## src/rtl/param_sync_fifo_if.sv

```systemverilog
`default_nettype none
// ============================================================================
// Module      : param_sync_fifo_if
// Description : Handshake, data and status bundle for param_sync_fifo.
// Revision    : 1.0 - initial release
// ============================================================================
interface param_sync_fifo_if #(
    parameter int DATA_WIDTH = 8,
    parameter int DEPTH      = 16
);
    logic                     w_en;
    logic                     r_en;
    logic [DATA_WIDTH-1:0]    data_in;
    logic [DATA_WIDTH-1:0]    data_out;
    logic                     full;
    logic                     empty;
    logic                     almost_full;
    logic                     almost_empty;
    logic [$clog2(DEPTH):0]   count;
    logic                     overflow;
    logic                     underflow;

    modport master (
        output w_en, r_en, data_in,
        input  data_out, full, empty, almost_full, almost_empty,
               count, overflow, underflow
    );

    modport slave (
        input  w_en, r_en, data_in,
        output data_out, full, empty, almost_full, almost_empty,
               count, overflow, underflow
    );
endinterface
`default_nettype wire

```

## src/rtl/param_sync_fifo.sv

```systemverilog
`default_nettype none
// ============================================================================
// Module      : param_sync_fifo
// Description : Single-clock FIFO with occupancy flags and sticky error flags.
//               Define PARAM_SYNC_FIFO_FWFT_EN for first-word-fall-through.
// Revision    : 1.0 - initial release
// ============================================================================
module param_sync_fifo #(
    parameter int DATA_WIDTH = 8,
    parameter int DEPTH      = 16,
    parameter int AF_LEVEL   = DEPTH - 2,
    parameter int AE_LEVEL   = 2
) (
    input  wire                 clk,
    input  wire                 rst,
    param_sync_fifo_if.slave    bus
);
    localparam int c_ADDR_W = $clog2(DEPTH);
    localparam int c_CNT_W  = c_ADDR_W + 1;

    localparam logic [c_CNT_W-1:0] c_FULL_CNT = c_CNT_W'(DEPTH);
    localparam logic [c_CNT_W-1:0] c_AF_CNT   = c_CNT_W'(AF_LEVEL);
    localparam logic [c_CNT_W-1:0] c_AE_CNT   = c_CNT_W'(AE_LEVEL);
    localparam logic [c_CNT_W-1:0] c_ONE      = c_CNT_W'(1);

    logic [DATA_WIDTH-1:0] r_mem [DEPTH];
    logic [c_CNT_W-1:0]    r_wr_ptr;
    logic [c_CNT_W-1:0]    r_rd_ptr;
    logic [c_CNT_W-1:0]    r_count;
    logic                  r_overflow;
    logic                  r_underflow;

    logic                  w_full;
    logic                  w_empty;
    logic                  w_wr_acc;
    logic                  w_rd_acc;
    logic [c_ADDR_W-1:0]   w_wr_addr;
    logic [c_ADDR_W-1:0]   w_rd_addr;

    // Flags come only from registered state, so requests never reach them.
    assign w_full    = (r_count == c_FULL_CNT);
    assign w_empty   = (r_count == '0);
    assign w_wr_acc  = bus.w_en && !w_full;
    assign w_rd_acc  = bus.r_en && !w_empty;
    assign w_wr_addr = r_wr_ptr[c_ADDR_W-1:0];
    assign w_rd_addr = r_rd_ptr[c_ADDR_W-1:0];

    // Storage is deliberately left unreset.
    always_ff @(posedge clk) begin
        if (!rst && w_wr_acc) begin
            r_mem[w_wr_addr] <= bus.data_in;
        end
    end

    always_ff @(posedge clk) begin
        if (rst) begin
            r_wr_ptr    <= '0;
            r_rd_ptr    <= '0;
            r_count     <= '0;
            r_overflow  <= 1'b0;
            r_underflow <= 1'b0;
        end else begin
            if (w_wr_acc) begin
                r_wr_ptr <= r_wr_ptr + c_ONE;
            end
            if (w_rd_acc) begin
                r_rd_ptr <= r_rd_ptr + c_ONE;
            end
            if (w_wr_acc && !w_rd_acc) begin
                r_count <= r_count + c_ONE;
            end else if (w_rd_acc && !w_wr_acc) begin
                r_count <= r_count - c_ONE;
            end
            if (bus.w_en && w_full) begin
                r_overflow <= 1'b1;
            end
            if (bus.r_en && w_empty) begin
                r_underflow <= 1'b1;
            end
        end
    end

`ifdef PARAM_SYNC_FIFO_FWFT_EN
    // Head entry falls through; forced to zero so unwritten storage never shows.
    assign bus.data_out = w_empty ? '0 : r_mem[w_rd_addr];
`else
    logic [DATA_WIDTH-1:0] r_data_out;

    always_ff @(posedge clk) begin
        if (rst) begin
            r_data_out <= '0;
        end else if (w_rd_acc) begin
            r_data_out <= r_mem[w_rd_addr];
        end
    end

    assign bus.data_out = r_data_out;
`endif

    assign bus.full         = w_full;
    assign bus.empty        = w_empty;
    assign bus.almost_full  = (r_count >= c_AF_CNT);
    assign bus.almost_empty = (r_count <= c_AE_CNT);
    assign bus.count        = r_count;
    assign bus.overflow     = r_overflow;
    assign bus.underflow    = r_underflow;

endmodule
`default_nettype wire

```

## src/flat_wrapper.sv

```systemverilog
// flat-port wrapper written by rule: the top's interface ports become plain ports
module param_sync_fifo_flat 
#(
    parameter int DATA_WIDTH = 8,
    parameter int DEPTH      = 16,
    parameter int AF_LEVEL   = DEPTH - 2,
    parameter int AE_LEVEL   = 2
)
  (clk, rst, bus_w_en, bus_r_en, bus_data_in, bus_data_out, bus_full, bus_empty, bus_almost_full, bus_almost_empty, bus_count, bus_overflow, bus_underflow);
  param_sync_fifo_if #(.DATA_WIDTH(DATA_WIDTH), .DEPTH(DEPTH)) bus_i ();
  input  wire clk;
  input  wire rst;
  input wire logic [$bits(bus_i.w_en)-1:0] bus_w_en;
  input wire logic [$bits(bus_i.r_en)-1:0] bus_r_en;
  input wire logic [$bits(bus_i.data_in)-1:0] bus_data_in;
  output wire logic [$bits(bus_i.data_out)-1:0] bus_data_out;
  output wire logic [$bits(bus_i.full)-1:0] bus_full;
  output wire logic [$bits(bus_i.empty)-1:0] bus_empty;
  output wire logic [$bits(bus_i.almost_full)-1:0] bus_almost_full;
  output wire logic [$bits(bus_i.almost_empty)-1:0] bus_almost_empty;
  output wire logic [$bits(bus_i.count)-1:0] bus_count;
  output wire logic [$bits(bus_i.overflow)-1:0] bus_overflow;
  output wire logic [$bits(bus_i.underflow)-1:0] bus_underflow;
  assign bus_i.w_en = bus_w_en;
  assign bus_i.r_en = bus_r_en;
  assign bus_i.data_in = bus_data_in;
  assign bus_data_out = bus_i.data_out;
  assign bus_full = bus_i.full;
  assign bus_empty = bus_i.empty;
  assign bus_almost_full = bus_i.almost_full;
  assign bus_almost_empty = bus_i.almost_empty;
  assign bus_count = bus_i.count;
  assign bus_overflow = bus_i.overflow;
  assign bus_underflow = bus_i.underflow;
  param_sync_fifo #(.DATA_WIDTH(DATA_WIDTH), .DEPTH(DEPTH), .AF_LEVEL(AF_LEVEL), .AE_LEVEL(AE_LEVEL)) u_core (.clk(clk), .rst(rst), .bus(bus_i));
endmodule
```

## config.mk

```make
export PLATFORM = asap7
export DESIGN_NAME = param_sync_fifo_flat
export DESIGN_NICKNAME = d
export VERILOG_FILES = /design/src/rtl/param_sync_fifo_if.sv /design/src/rtl/param_sync_fifo.sv /design/src/flat_wrapper.sv
export SDC_FILE = /design/constraint.sdc
export NUM_CORES = 1
export LEC_CHECK = 0
export BUFFER_PORTS_ARGS = -buffer_cell BUFx2_ASAP7_75t_R
export CORE_AREA = 1 1 17 17.2
export CORNER = WC
export DETAILED_ROUTE_END_ITERATION = 16
export DIE_AREA = 0 0 18 18.2
export PLACE_DENSITY = 0.69
export SYNTH_ARGS = -nofsm -noshare
export SYNTH_HDL_FRONTEND = slang
export SYNTH_SLANG_ARGS = --single-unit
```

## constraint.sdc

```tcl
# times in ps, capacitances in fF
create_clock -name clk -period 596 [get_ports clk]
set_clock_uncertainty 5 [all_clocks]
set_input_delay 149 -clock clk [delete_from_list [all_inputs] [get_ports clk]]
set_output_delay 149 -clock clk [all_outputs]
set_load 0.5 [all_outputs]
```

**Word level (Yosys, flattened, before mapping)**

Memory sizes are Yosys's and may differ from the RTL's. A register that Yosys moved wholly into a read port is not among the register bits.
Cells that the tools add are included.

- Flip-flop bits (word level): 17
- Memory bits (writable): 128
- Input port bits: 12
- Output and inout bits: 19
- Logic and storage cells: 31
- Memories kept: 1

Memories:

| name | depth | width | read ports | clocked after memory_dff | write ports | RTL line | text |
|---|---|---|---|---|---|---|---|
| u_core.r_mem | 16 | 8 | 1 | 1 | 1 | param_sync_fifo.sv:26 | `logic [DATA_WIDTH-1:0] r_mem [DEPTH];` |

- Add/sub/neg operators: 4
- Order comparisons: 2
- Equality and inequality tests: 1
- Mux-type cells: 4
- Reduce and logical (&&, ||, !) cells: 14

Operators with widths:

| kind | count |
|---|---|
| $add A5 B1 Y5 const B | 3 |
| $mux W5 | 2 |
| $logic_and A1 B1 Y1 | 7 |
| $eq A5 B5 Y1 const B | 1 |
| $ge A5 B4 Y1 const B | 1 |
| $le A5 B2 Y1 const B | 1 |
| $logic_not A1 Y1 | 5 |
| $logic_not A5 Y1 | 1 |
| $sub A5 B1 Y5 const B | 1 |
| $mux W1 | 2 |
| $reduce_bool A2 Y1 | 1 |

**Logic depth before layout (Yosys ltp)**

Gate-level depths: netlist (run 1).

- Word-level depth: 7
- Mapped depth: 12
- Depth with buffers taken out: 10

**Worst setup path before layout (run 1)**

OpenSTA, ideal clock, no wires.

- Kind: register to register
- Start point: register u_core.r_count[1], in the netlist u_core.bus.count[1]
- End point: register u_core.r_count[3], in the netlist u_core.bus.count[3]
- Library setup time: 30.0 ps
- Data arrival time: 526.4 ps
- Data required time: 561.0 ps
- Setup slack: 34.5 ps
- Stages on the path, launching flop included: 12
- Buffers on the path: 1
- Clock period less this slack: 561.5 ps
- Path through: DFFHQNx1 -> AND5x2 -> OR2x2 -> BUFx3 -> NAND2x1 -> INVx1 -> FAx1 -> FAx1 -> INVx1 -> AND3x1 -> OR3x1 -> AOI21x1

- Longest elaborated chain between the ends: 6
- Elaborated cells on any way between the ends: 15
- Classes of those cells: add/sub: 2; eq/ne: 1; mux: 2; reduce/logical: 10

Ends and longest elaborated chain:

| element | RTL line | text |
|---|---|---|
| start: declaration | param_sync_fifo.sv:29 | `logic [c_CNT_W-1:0] r_count;` |
| start signal: assignment | param_sync_fifo.sv:70 | `r_count <= r_count + c_ONE;` |
| start signal: assignment | param_sync_fifo.sv:72 | `r_count <= r_count - c_ONE;` |
| $logic_not A5 Y1 (*) | param_sync_fifo.sv:42 | `assign w_empty = (r_count == '0);` |
| via bus_empty | flat_wrapper.sv:18 | `output wire logic [$bits(bus_i.empty)-1:0] bus_empty;` |
| $logic_not A1 Y1 (*) | param_sync_fifo.sv:44 | `assign w_rd_acc = bus.r_en && !w_empty;` |
| $logic_and A1 B1 Y1 (*) | param_sync_fifo.sv:44 |  |
| $logic_not A1 Y1 | param_sync_fifo.sv:69 | `if (w_wr_acc && !w_rd_acc) begin` |
| $logic_and A1 B1 Y1 | param_sync_fifo.sv:69 |  |
| $mux W5 or $reduce_bool A2 Y1 (tied branches) | -- |  |

The timed path passes the listed nets; every way through them passes the cells marked *. The select of a mux whose other input is x is not followed.
A chain may end at the register's enable or synchronous reset.

**Worst setup path after layout (run 1)**

- Start point: register u_core.r_count[3], in the netlist u_core.bus.count[3]
- End point: register u_core.r_count[3], in the netlist u_core.bus.count[3]

- Longest elaborated chain between the ends: 6
- Elaborated cells on any way between the ends: 15
- Classes of those cells: add/sub: 2; eq/ne: 1; mux: 2; reduce/logical: 10

Ends and longest elaborated chain:

| element |
|---|
| branches (longest 6 deep; another with $sub A5 B1 Y5) |

Several ways; the timed one is not identified. The select of a mux whose other input is x is not followed.

==> results.yml, run 1 <==
place:
  portBuffers: 30
  place_hpwl_mm: 1.30
  numPlacedInstances: 907
  gp_congestion: 0.586
clock_tree:
  hold_buffers: 0
  cts_tree: "built"
  cts_made_buffers: 17
  clock_sinks: 151
  cts-root-buf: "BUFx4"
  htreeDepth: 4
  cts_buffer_depth: 2
  clkTransAtPathRegs_ps: 23
  clock_latency_ps: 125
  cts_resized: 0
  post-cts-setup-buffers: 0
sta:
  rsz0062_at_grt: "no"
  max_freq_mhz: 1840
  worst_pin_slew_ps: 235
  relSlewSlack: 0.266
  final.setup.tns_ps: 0
  setup_violations: 0
  period_minus_slack_ps: 543
  final_max_slew_viol_count: 0
  hold_violations: 0
  period_share: 0.912
routing:
  initialDrtViolationCount: 234
  wl_m2_um: 866
  vias: 6719
  drt_pre_antenna_iters: 4
  drc: 0
  wl_m3_um: 889
  wire_per_inst_um: 2.08
  wl_m4_um: 173
  drt_wl_total_mm: 1.95
  ant_nets: 0
  viasPerCell: 7.16
floorplanning:
  core-area_um2: 254
  ios: 31
  die_h_um: 18.2
  die_width_um: 18
  die-area_um2: 328
  start_util: 0.417
  rows: 59
synthesis:
  syn_avg_cell_area_um2: 0.130
  yosysSeqAreaShare: 0.416
  synth_cells: 816
  synthesis.nets: 830
  synth_seq_cells: 151
  synth_warnings: 1
  yosysUniqueCellTypes: 29
  syn_area_um2: 106
setup_path:
  startpoint: "u_core.bus.count[3]$_SDFFE_PP0P_"
  cp_max_fo: 8
  ff2ff_setup_slack_ps: 53
  r2r-end: "u_core.bus.count[3]$_SDFFE_PP0P_"
  path_cells: "AND5x2 -> OR2x2 -> NAND2x1 -> INVx1 -> FAx1 -> FAx1 -> INVx1 -> AND3x1 -> OAI21x1 -> AOI21x1"
  crit_type: "register to register"
  crit_path_end: "u_core.bus.count[3]$_SDFFE_PP0P_"
  endpoint_kind: "register"
  worst_path_largest_cell_delay_ps: 118
  start_kind: "register"
  cp.arrival_ps: 645
  ff2ff_path_depth: 10
  cpMaxStageDelayCell: "DFFHQNx1"
  critPathRequiredTime_ps: 697
  r2r_start: "u_core.bus.count[3]$_SDFFE_PP0P_"
power_and_ir_drop:
  netSwitchingPower_mw: 0.254
  p_comb_frac: 0.301
  p_sw_frac: 0.286
  p_int_mw: 0.634
  total_power_mw: 0.889
  ir_drop_mv: 4.43
  pwr-share-clk: 0.305
  power_density_mw_per_mm2: 7920
  power_leakage_nw: 1380
  p_seq_frac: 0.394
global_routing:
  grt_remaining_overflow: 0
  grt_use_total: 0.0735
  grt_pass1_vias: 5858
  grt_max_degree: 43
  grt_pass1_wl_mm: 3.04
cells_and_area:
  fillers: 1222
  final_cells: 939
  layout.nets: 822
  syn_to_final_growth_pct: 5.99
  final_common_cell: "DFFHQNx1"
  layout_common_cells: "DFFHQNx1, NAND2x1, AO21x1, INVx1, NOR2x1"
  diodes: 0
  drive_gt1_frac: 0.313
outcome:
  status: "finished clean"
worst_hold_path:
  hp-class: "primary input to register"
flow_run:
  cap_violations: 0
==> cell usage after synthesis (all sizes together) <==
cell type  instances  area (um2)
OA21              65        6.63
AND5               1       0.292
AND2              37        3.24
OR3               25        2.19
AOI21              2       0.233
NAND2            114        9.97
AND3              12        1.05
DFFHQN           151        44.0
FA                 2       0.408
BUF               81        8.05
OA211             50        5.83
OAI21              3       0.350
AO221              6       0.875
AO21              95        8.31
OR2                2       0.175
OR4                3       0.306
AOI221            12        2.45
OR5                2       0.233
AND4               7       0.729
XNOR2              7        1.12
INV               69        3.03
OA33               4       0.583
NOR2              66        5.77
==> cell families (layout without fill, tap and decap cells) <==
| group | after synthesis | in the layout | synth area share |
|---|---|---|---|
| AND/OR/NAND/NOR | 269 | 269 | 0.226 |
| AO/OA/AOI/OAI | 237 | 237 | 0.239 |
| flip-flops | 151 | 151 | 0.416 |
| buffers and inverters | 150 | 155 | 0.105 |
| XOR/XNOR | 7 | 7 | 0.0106 |
| adder cells (fa/ha/maj) | 2 | 2 | 0.00386 |
==> power groups by stage <==
stage	clock (mW)	sequential [mW]	combinational, mW
6_report	0.271	0.351	0.268
5_1_grt	0.281	0.354	0.282
2_1_floorplan	0	0.352	0.255
3_3_place_gp	0	0.358	0.266
3_5_place_dp	0	0.358	0.268
4_1_cts	0.273	0.351	0.269
==> layout make-up <==
type,instances,area (um2),share of cell area
inverter,69,3.05,0.0272
tap,118,3.44,0.0307
clock inverter,7,0.904,0.00806
sequential,151,44.1,0.393
clock buffer,25,5.95,0.0530
timing repair buffer,54,4.04,0.0360
multi-input combinational,515,50.8,0.452
==> per-stage QoR <==
stage	hold WS [ps]	util	setup slack, ps	area, um2
after global placement	92.0	0.415	59.1	105
after global routing	39.2	0.442	34.8	112
final	44.5	0.442	52.7	112
after CTS	41.3	0.442	57.4	112
after detailed placement	91.8	0.415	51.8	105
after floorplan	89.6	-	34.5	106
==> registers in the layout (all words and copies together) (netlist names) <==
signal                cells
u_core.bus.count          5
u_core.bus.underflow      1
u_core.r_mem            128
u_core.r_wr_ptr           4
u_core.bus.data_out       8
u_core.bus.overflow       1
u_core.r_rd_ptr           4
==> worst min-delay path by stage <==
| stage | startpoint | endpoint | slack [ps] | cells past startpoint |
|---|---|---|---|---|
| 2_1_floorplan | u_core.r_mem[15][5]$_DFFE_PP_ | u_core.r_mem[15][5]$_DFFE_PP_ | 90 | 2 |
| 4_1_cts | rst | u_core.bus.count[3]$_SDFFE_PP0P_ | 41 | 2 |
| 5_1_grt | rst | u_core.bus.count[3]$_SDFFE_PP0P_ | 39 | 2 |
| 3_5_place_dp | u_core.r_mem[11][6]$_DFFE_PP_ | u_core.r_mem[11][6]$_DFFE_PP_ | 92 | 2 |
| 6_report | rst | u_core.bus.count[3]$_SDFFE_PP0P_ | 44 | 2 |
| 3_3_place_gp | u_core.r_mem[5][6]$_DFFE_PP_ | u_core.r_mem[5][6]$_DFFE_PP_ | 92 | 2 |
==> routing by layer <==
metal	GRT usage	vias to the layer above	part of all wire
M3	0.136	317	0.46
M7	0	-	0
M4	0.0237	24	0.089
M6	0	0	0
M5	0.0131	0	0.012
M1	-	2690	-
M2	0.187	3688	0.44
==> worst max-delay path: cells and delay by family, from the launching register on <==
family | cells | cell delay [ps]
adders and majority gates | 2 | 117
buffers and inverters | 2 | 49
DFF | 1 | 118
and+or+nand+nor | 4 | 194
AOI/OAI and AO/OA | 2 | 40
(Power assumes the default switching activity.)
==> inputs of run 2 (changes only) <==
CELL_PAD_IN_SITES_DETAIL_PLACEMENT = 0   (was default)
CELL_PAD_IN_SITES_GLOBAL_PLACEMENT = 2   (was default)
PLACE_DENSITY = 0.91   (was 0.69)
==> run 2 against run 1 <==
Against the previous run: count of clock-buffer cells in the layout fell by 1; wire length rose by 1.3%; die area did not move; setup slack improved by 5.7 ps; design area fell by 0.53%; worst hold slack improved by 0.93 ps; sequential power barely moved; first-iteration DRC count fell by 17%; final cell count fell by 0.11%; fmax rose by 1.1%; highest routed layer unchanged.
==> results.yml, run 2 (same netlist as run 1, synthesis figures left out) <==
power_and_ir_drop:
  p_comb_frac: 0.308
  ir_drop_mv: 5.68
  p_seq_frac: 0.402
  pwr-share-clk: 0.290
  p_int_mw: 0.615
  total_power_mw: 0.872
  power_leakage_nw: 1360
  p_sw_frac: 0.292
  power_density_mw_per_mm2: 7810
  netSwitchingPower_mw: 0.255
place:
  numPlacedInstances: 906
  gp_congestion: 0.562
  portBuffers: 30
  place_hpwl_mm: 1.31
  placed_area_um2: 105
clock_tree:
  hold_buffers: 0
  cts_buffer_depth: 2
  cts_made_buffers: 17
  post-cts-setup-buffers: 0
  clock_latency_ps: 128
  clkTransAtPathRegs_ps: 24
  cts-root-buf: "BUFx4"
  htreeDepth: 4
  cts_resized: 0
  clock_sinks: 151
  cts_tree: "built"
sta:
  final.setup.tns_ps: 0
  setup_violations: 0
  worst_pin_slew_ps: 238
  max_freq_mhz: 1860
  rsz0062_at_grt: "no"
  period_minus_slack_ps: 538
  period_share: 0.902
  relSlewSlack: 0.256
  hold_violations: 0
  final_max_slew_viol_count: 0
cells_and_area:
  layout.nets: 821
  final_common_cell: "DFFHQNx1"
  largest_register_ffs: 128
  layout_common_cells: "DFFHQNx1, NAND2x1, AO21x1, INVx1, NOR2x1"
  multiInputGateArea_um2: 50.8
  fillers: 1227
  syn_to_final_growth_pct: 5.43
  fin_area_um2: 112
  diodes: 0
  drive_gt1_frac: 0.311
  largest_register: "u_core.r_mem"
  regArea_um2: 44.1
  final_cells: 938
setup_path:
  critPathRequiredTime_ps: 698
  path_cells: "AND5x2 -> OR2x2 -> NAND2x1 -> INVx1 -> FAx1 -> FAx1 -> AND3x1 -> OR3x1 -> AOI21x1"
  crit_type: "register to register"
  crit_buf_inv: 1
  worst-path-stages: 9
  crit_path_frequent_cell: "FAx1"
  startpoint: "u_core.bus.count[3]$_SDFFE_PP0P_"
  start_kind: "register"
  cp.arrival_ps: 640
  ff2ff_setup_slack_ps: 58
  cp_max_fo: 8
  cpMaxStageDelayCell: "DFFHQNx1"
  r2r-end: "u_core.bus.count[3]$_SDFFE_PP0P_"
  ff2ff_path_depth: 9
  crit_family: "simple AND/OR/NAND/NOR gates"
  worst_path_largest_cell_delay_ps: 118
  crit_path_end: "u_core.bus.count[3]$_SDFFE_PP0P_"
  endpoint_kind: "register"
  r2r_start: "u_core.bus.count[3]$_SDFFE_PP0P_"
flow_run:
  cap_violations: 0
global_routing:
  grt_util_m2: 0.183
  grt_pass1_wl_mm: 3.08
  grt_use_total: 0.0754
  grt_pass1_vias: 5931
  grt_remaining_overflow: 0
  use_m3: 0.146
  grt.busiest_layer: "M2"
  use_m4: 0.0200
  grt_max_degree: 37
routing:
  wl_m3_um: 926
  vias: 6638
  wire_per_inst_um: 2.11
  ant_nets: 0
  viasPerCell: 7.08
  initialDrtViolationCount: 195
  drc: 0
  drt_wl_total_mm: 1.98
  drt_pre_antenna_iters: 4
  wl_m4_um: 149
  wl_m2_um: 865
floorplanning:
  ios: 31
  die_h_um: 18.2
  start_util: 0.417
  die-area_um2: 328
  rows: 59
  die_width_um: 18
  core-area_um2: 254
worst_hold_path:
  hp-class: "primary input to register"
outcome:
  status: "finished clean"
run 2: through the flow:
stage | util | worst slack, ps | hold WS [ps]
2_1_floorplan | - | 34.5 | 89.6
3_3_place_gp | 0.415 | 57.0 | 92.2
3_5_place_dp | 0.415 | 54.1 | 91.7
4_1_cts | 0.440 | 60.1 | 42.8
5_1_grt | 0.440 | 38.3 | 41.2
6_report | 0.440 | 58.4 | 45.4
run 2: cell type report:
cell class                 instances  share of cell area
clock inverter                     8             0.00901
clock buffer                      24              0.0477
inverter                          69              0.0272
tap                              118              0.0308
sequential                       151               0.395
multi-input combinational        515               0.455
timing repair buffer              53              0.0357
run 2: how the worst min path moves through the flow:
stage	to	from	slack [ps]	cells past startpoint
after detailed placement	u_core.r_mem[9][0]$_DFFE_PP_	u_core.r_mem[9][0]$_DFFE_PP_	92	2
after floorplan	u_core.r_mem[15][5]$_DFFE_PP_	u_core.r_mem[15][5]$_DFFE_PP_	90	2
after global placement	u_core.r_mem[9][7]$_DFFE_PP_	u_core.r_mem[9][7]$_DFFE_PP_	92	2
after CTS	u_core.bus.count[3]$_SDFFE_PP0P_	rst	43	2
after global routing	u_core.bus.count[3]$_SDFFE_PP0P_	rst	41	2
final	u_core.bus.count[3]$_SDFFE_PP0P_	rst	45	2
run 2: power by group through the flow:
stage	clock, mW	combinational [mW]	sequential [mW]
final	0.252	0.269	0.351
after global routing	0.262	0.283	0.354
after CTS	0.254	0.269	0.351
after detailed placement	0	0.268	0.359
after global placement	0	0.267	0.359
after floorplan	0	0.255	0.352
run 2: per-layer routing:
metal  up-vias  part of all wire
M4          33             0.075
M6           0                 0
M3         275              0.47
M5           0             0.019
M2        3642              0.44
M1        2688                 -
M7           -                 0
run 2: worst reg2reg max path: stages, from the launching register on:
cell      delay, ps
DFFHQNx1        118
AND5x2           75
OR2x2            41
NAND2x1          29
INVx1            26
FAx1             60
FAx1             56
AND3x1           41
OR3x1            50
AOI21x1          19
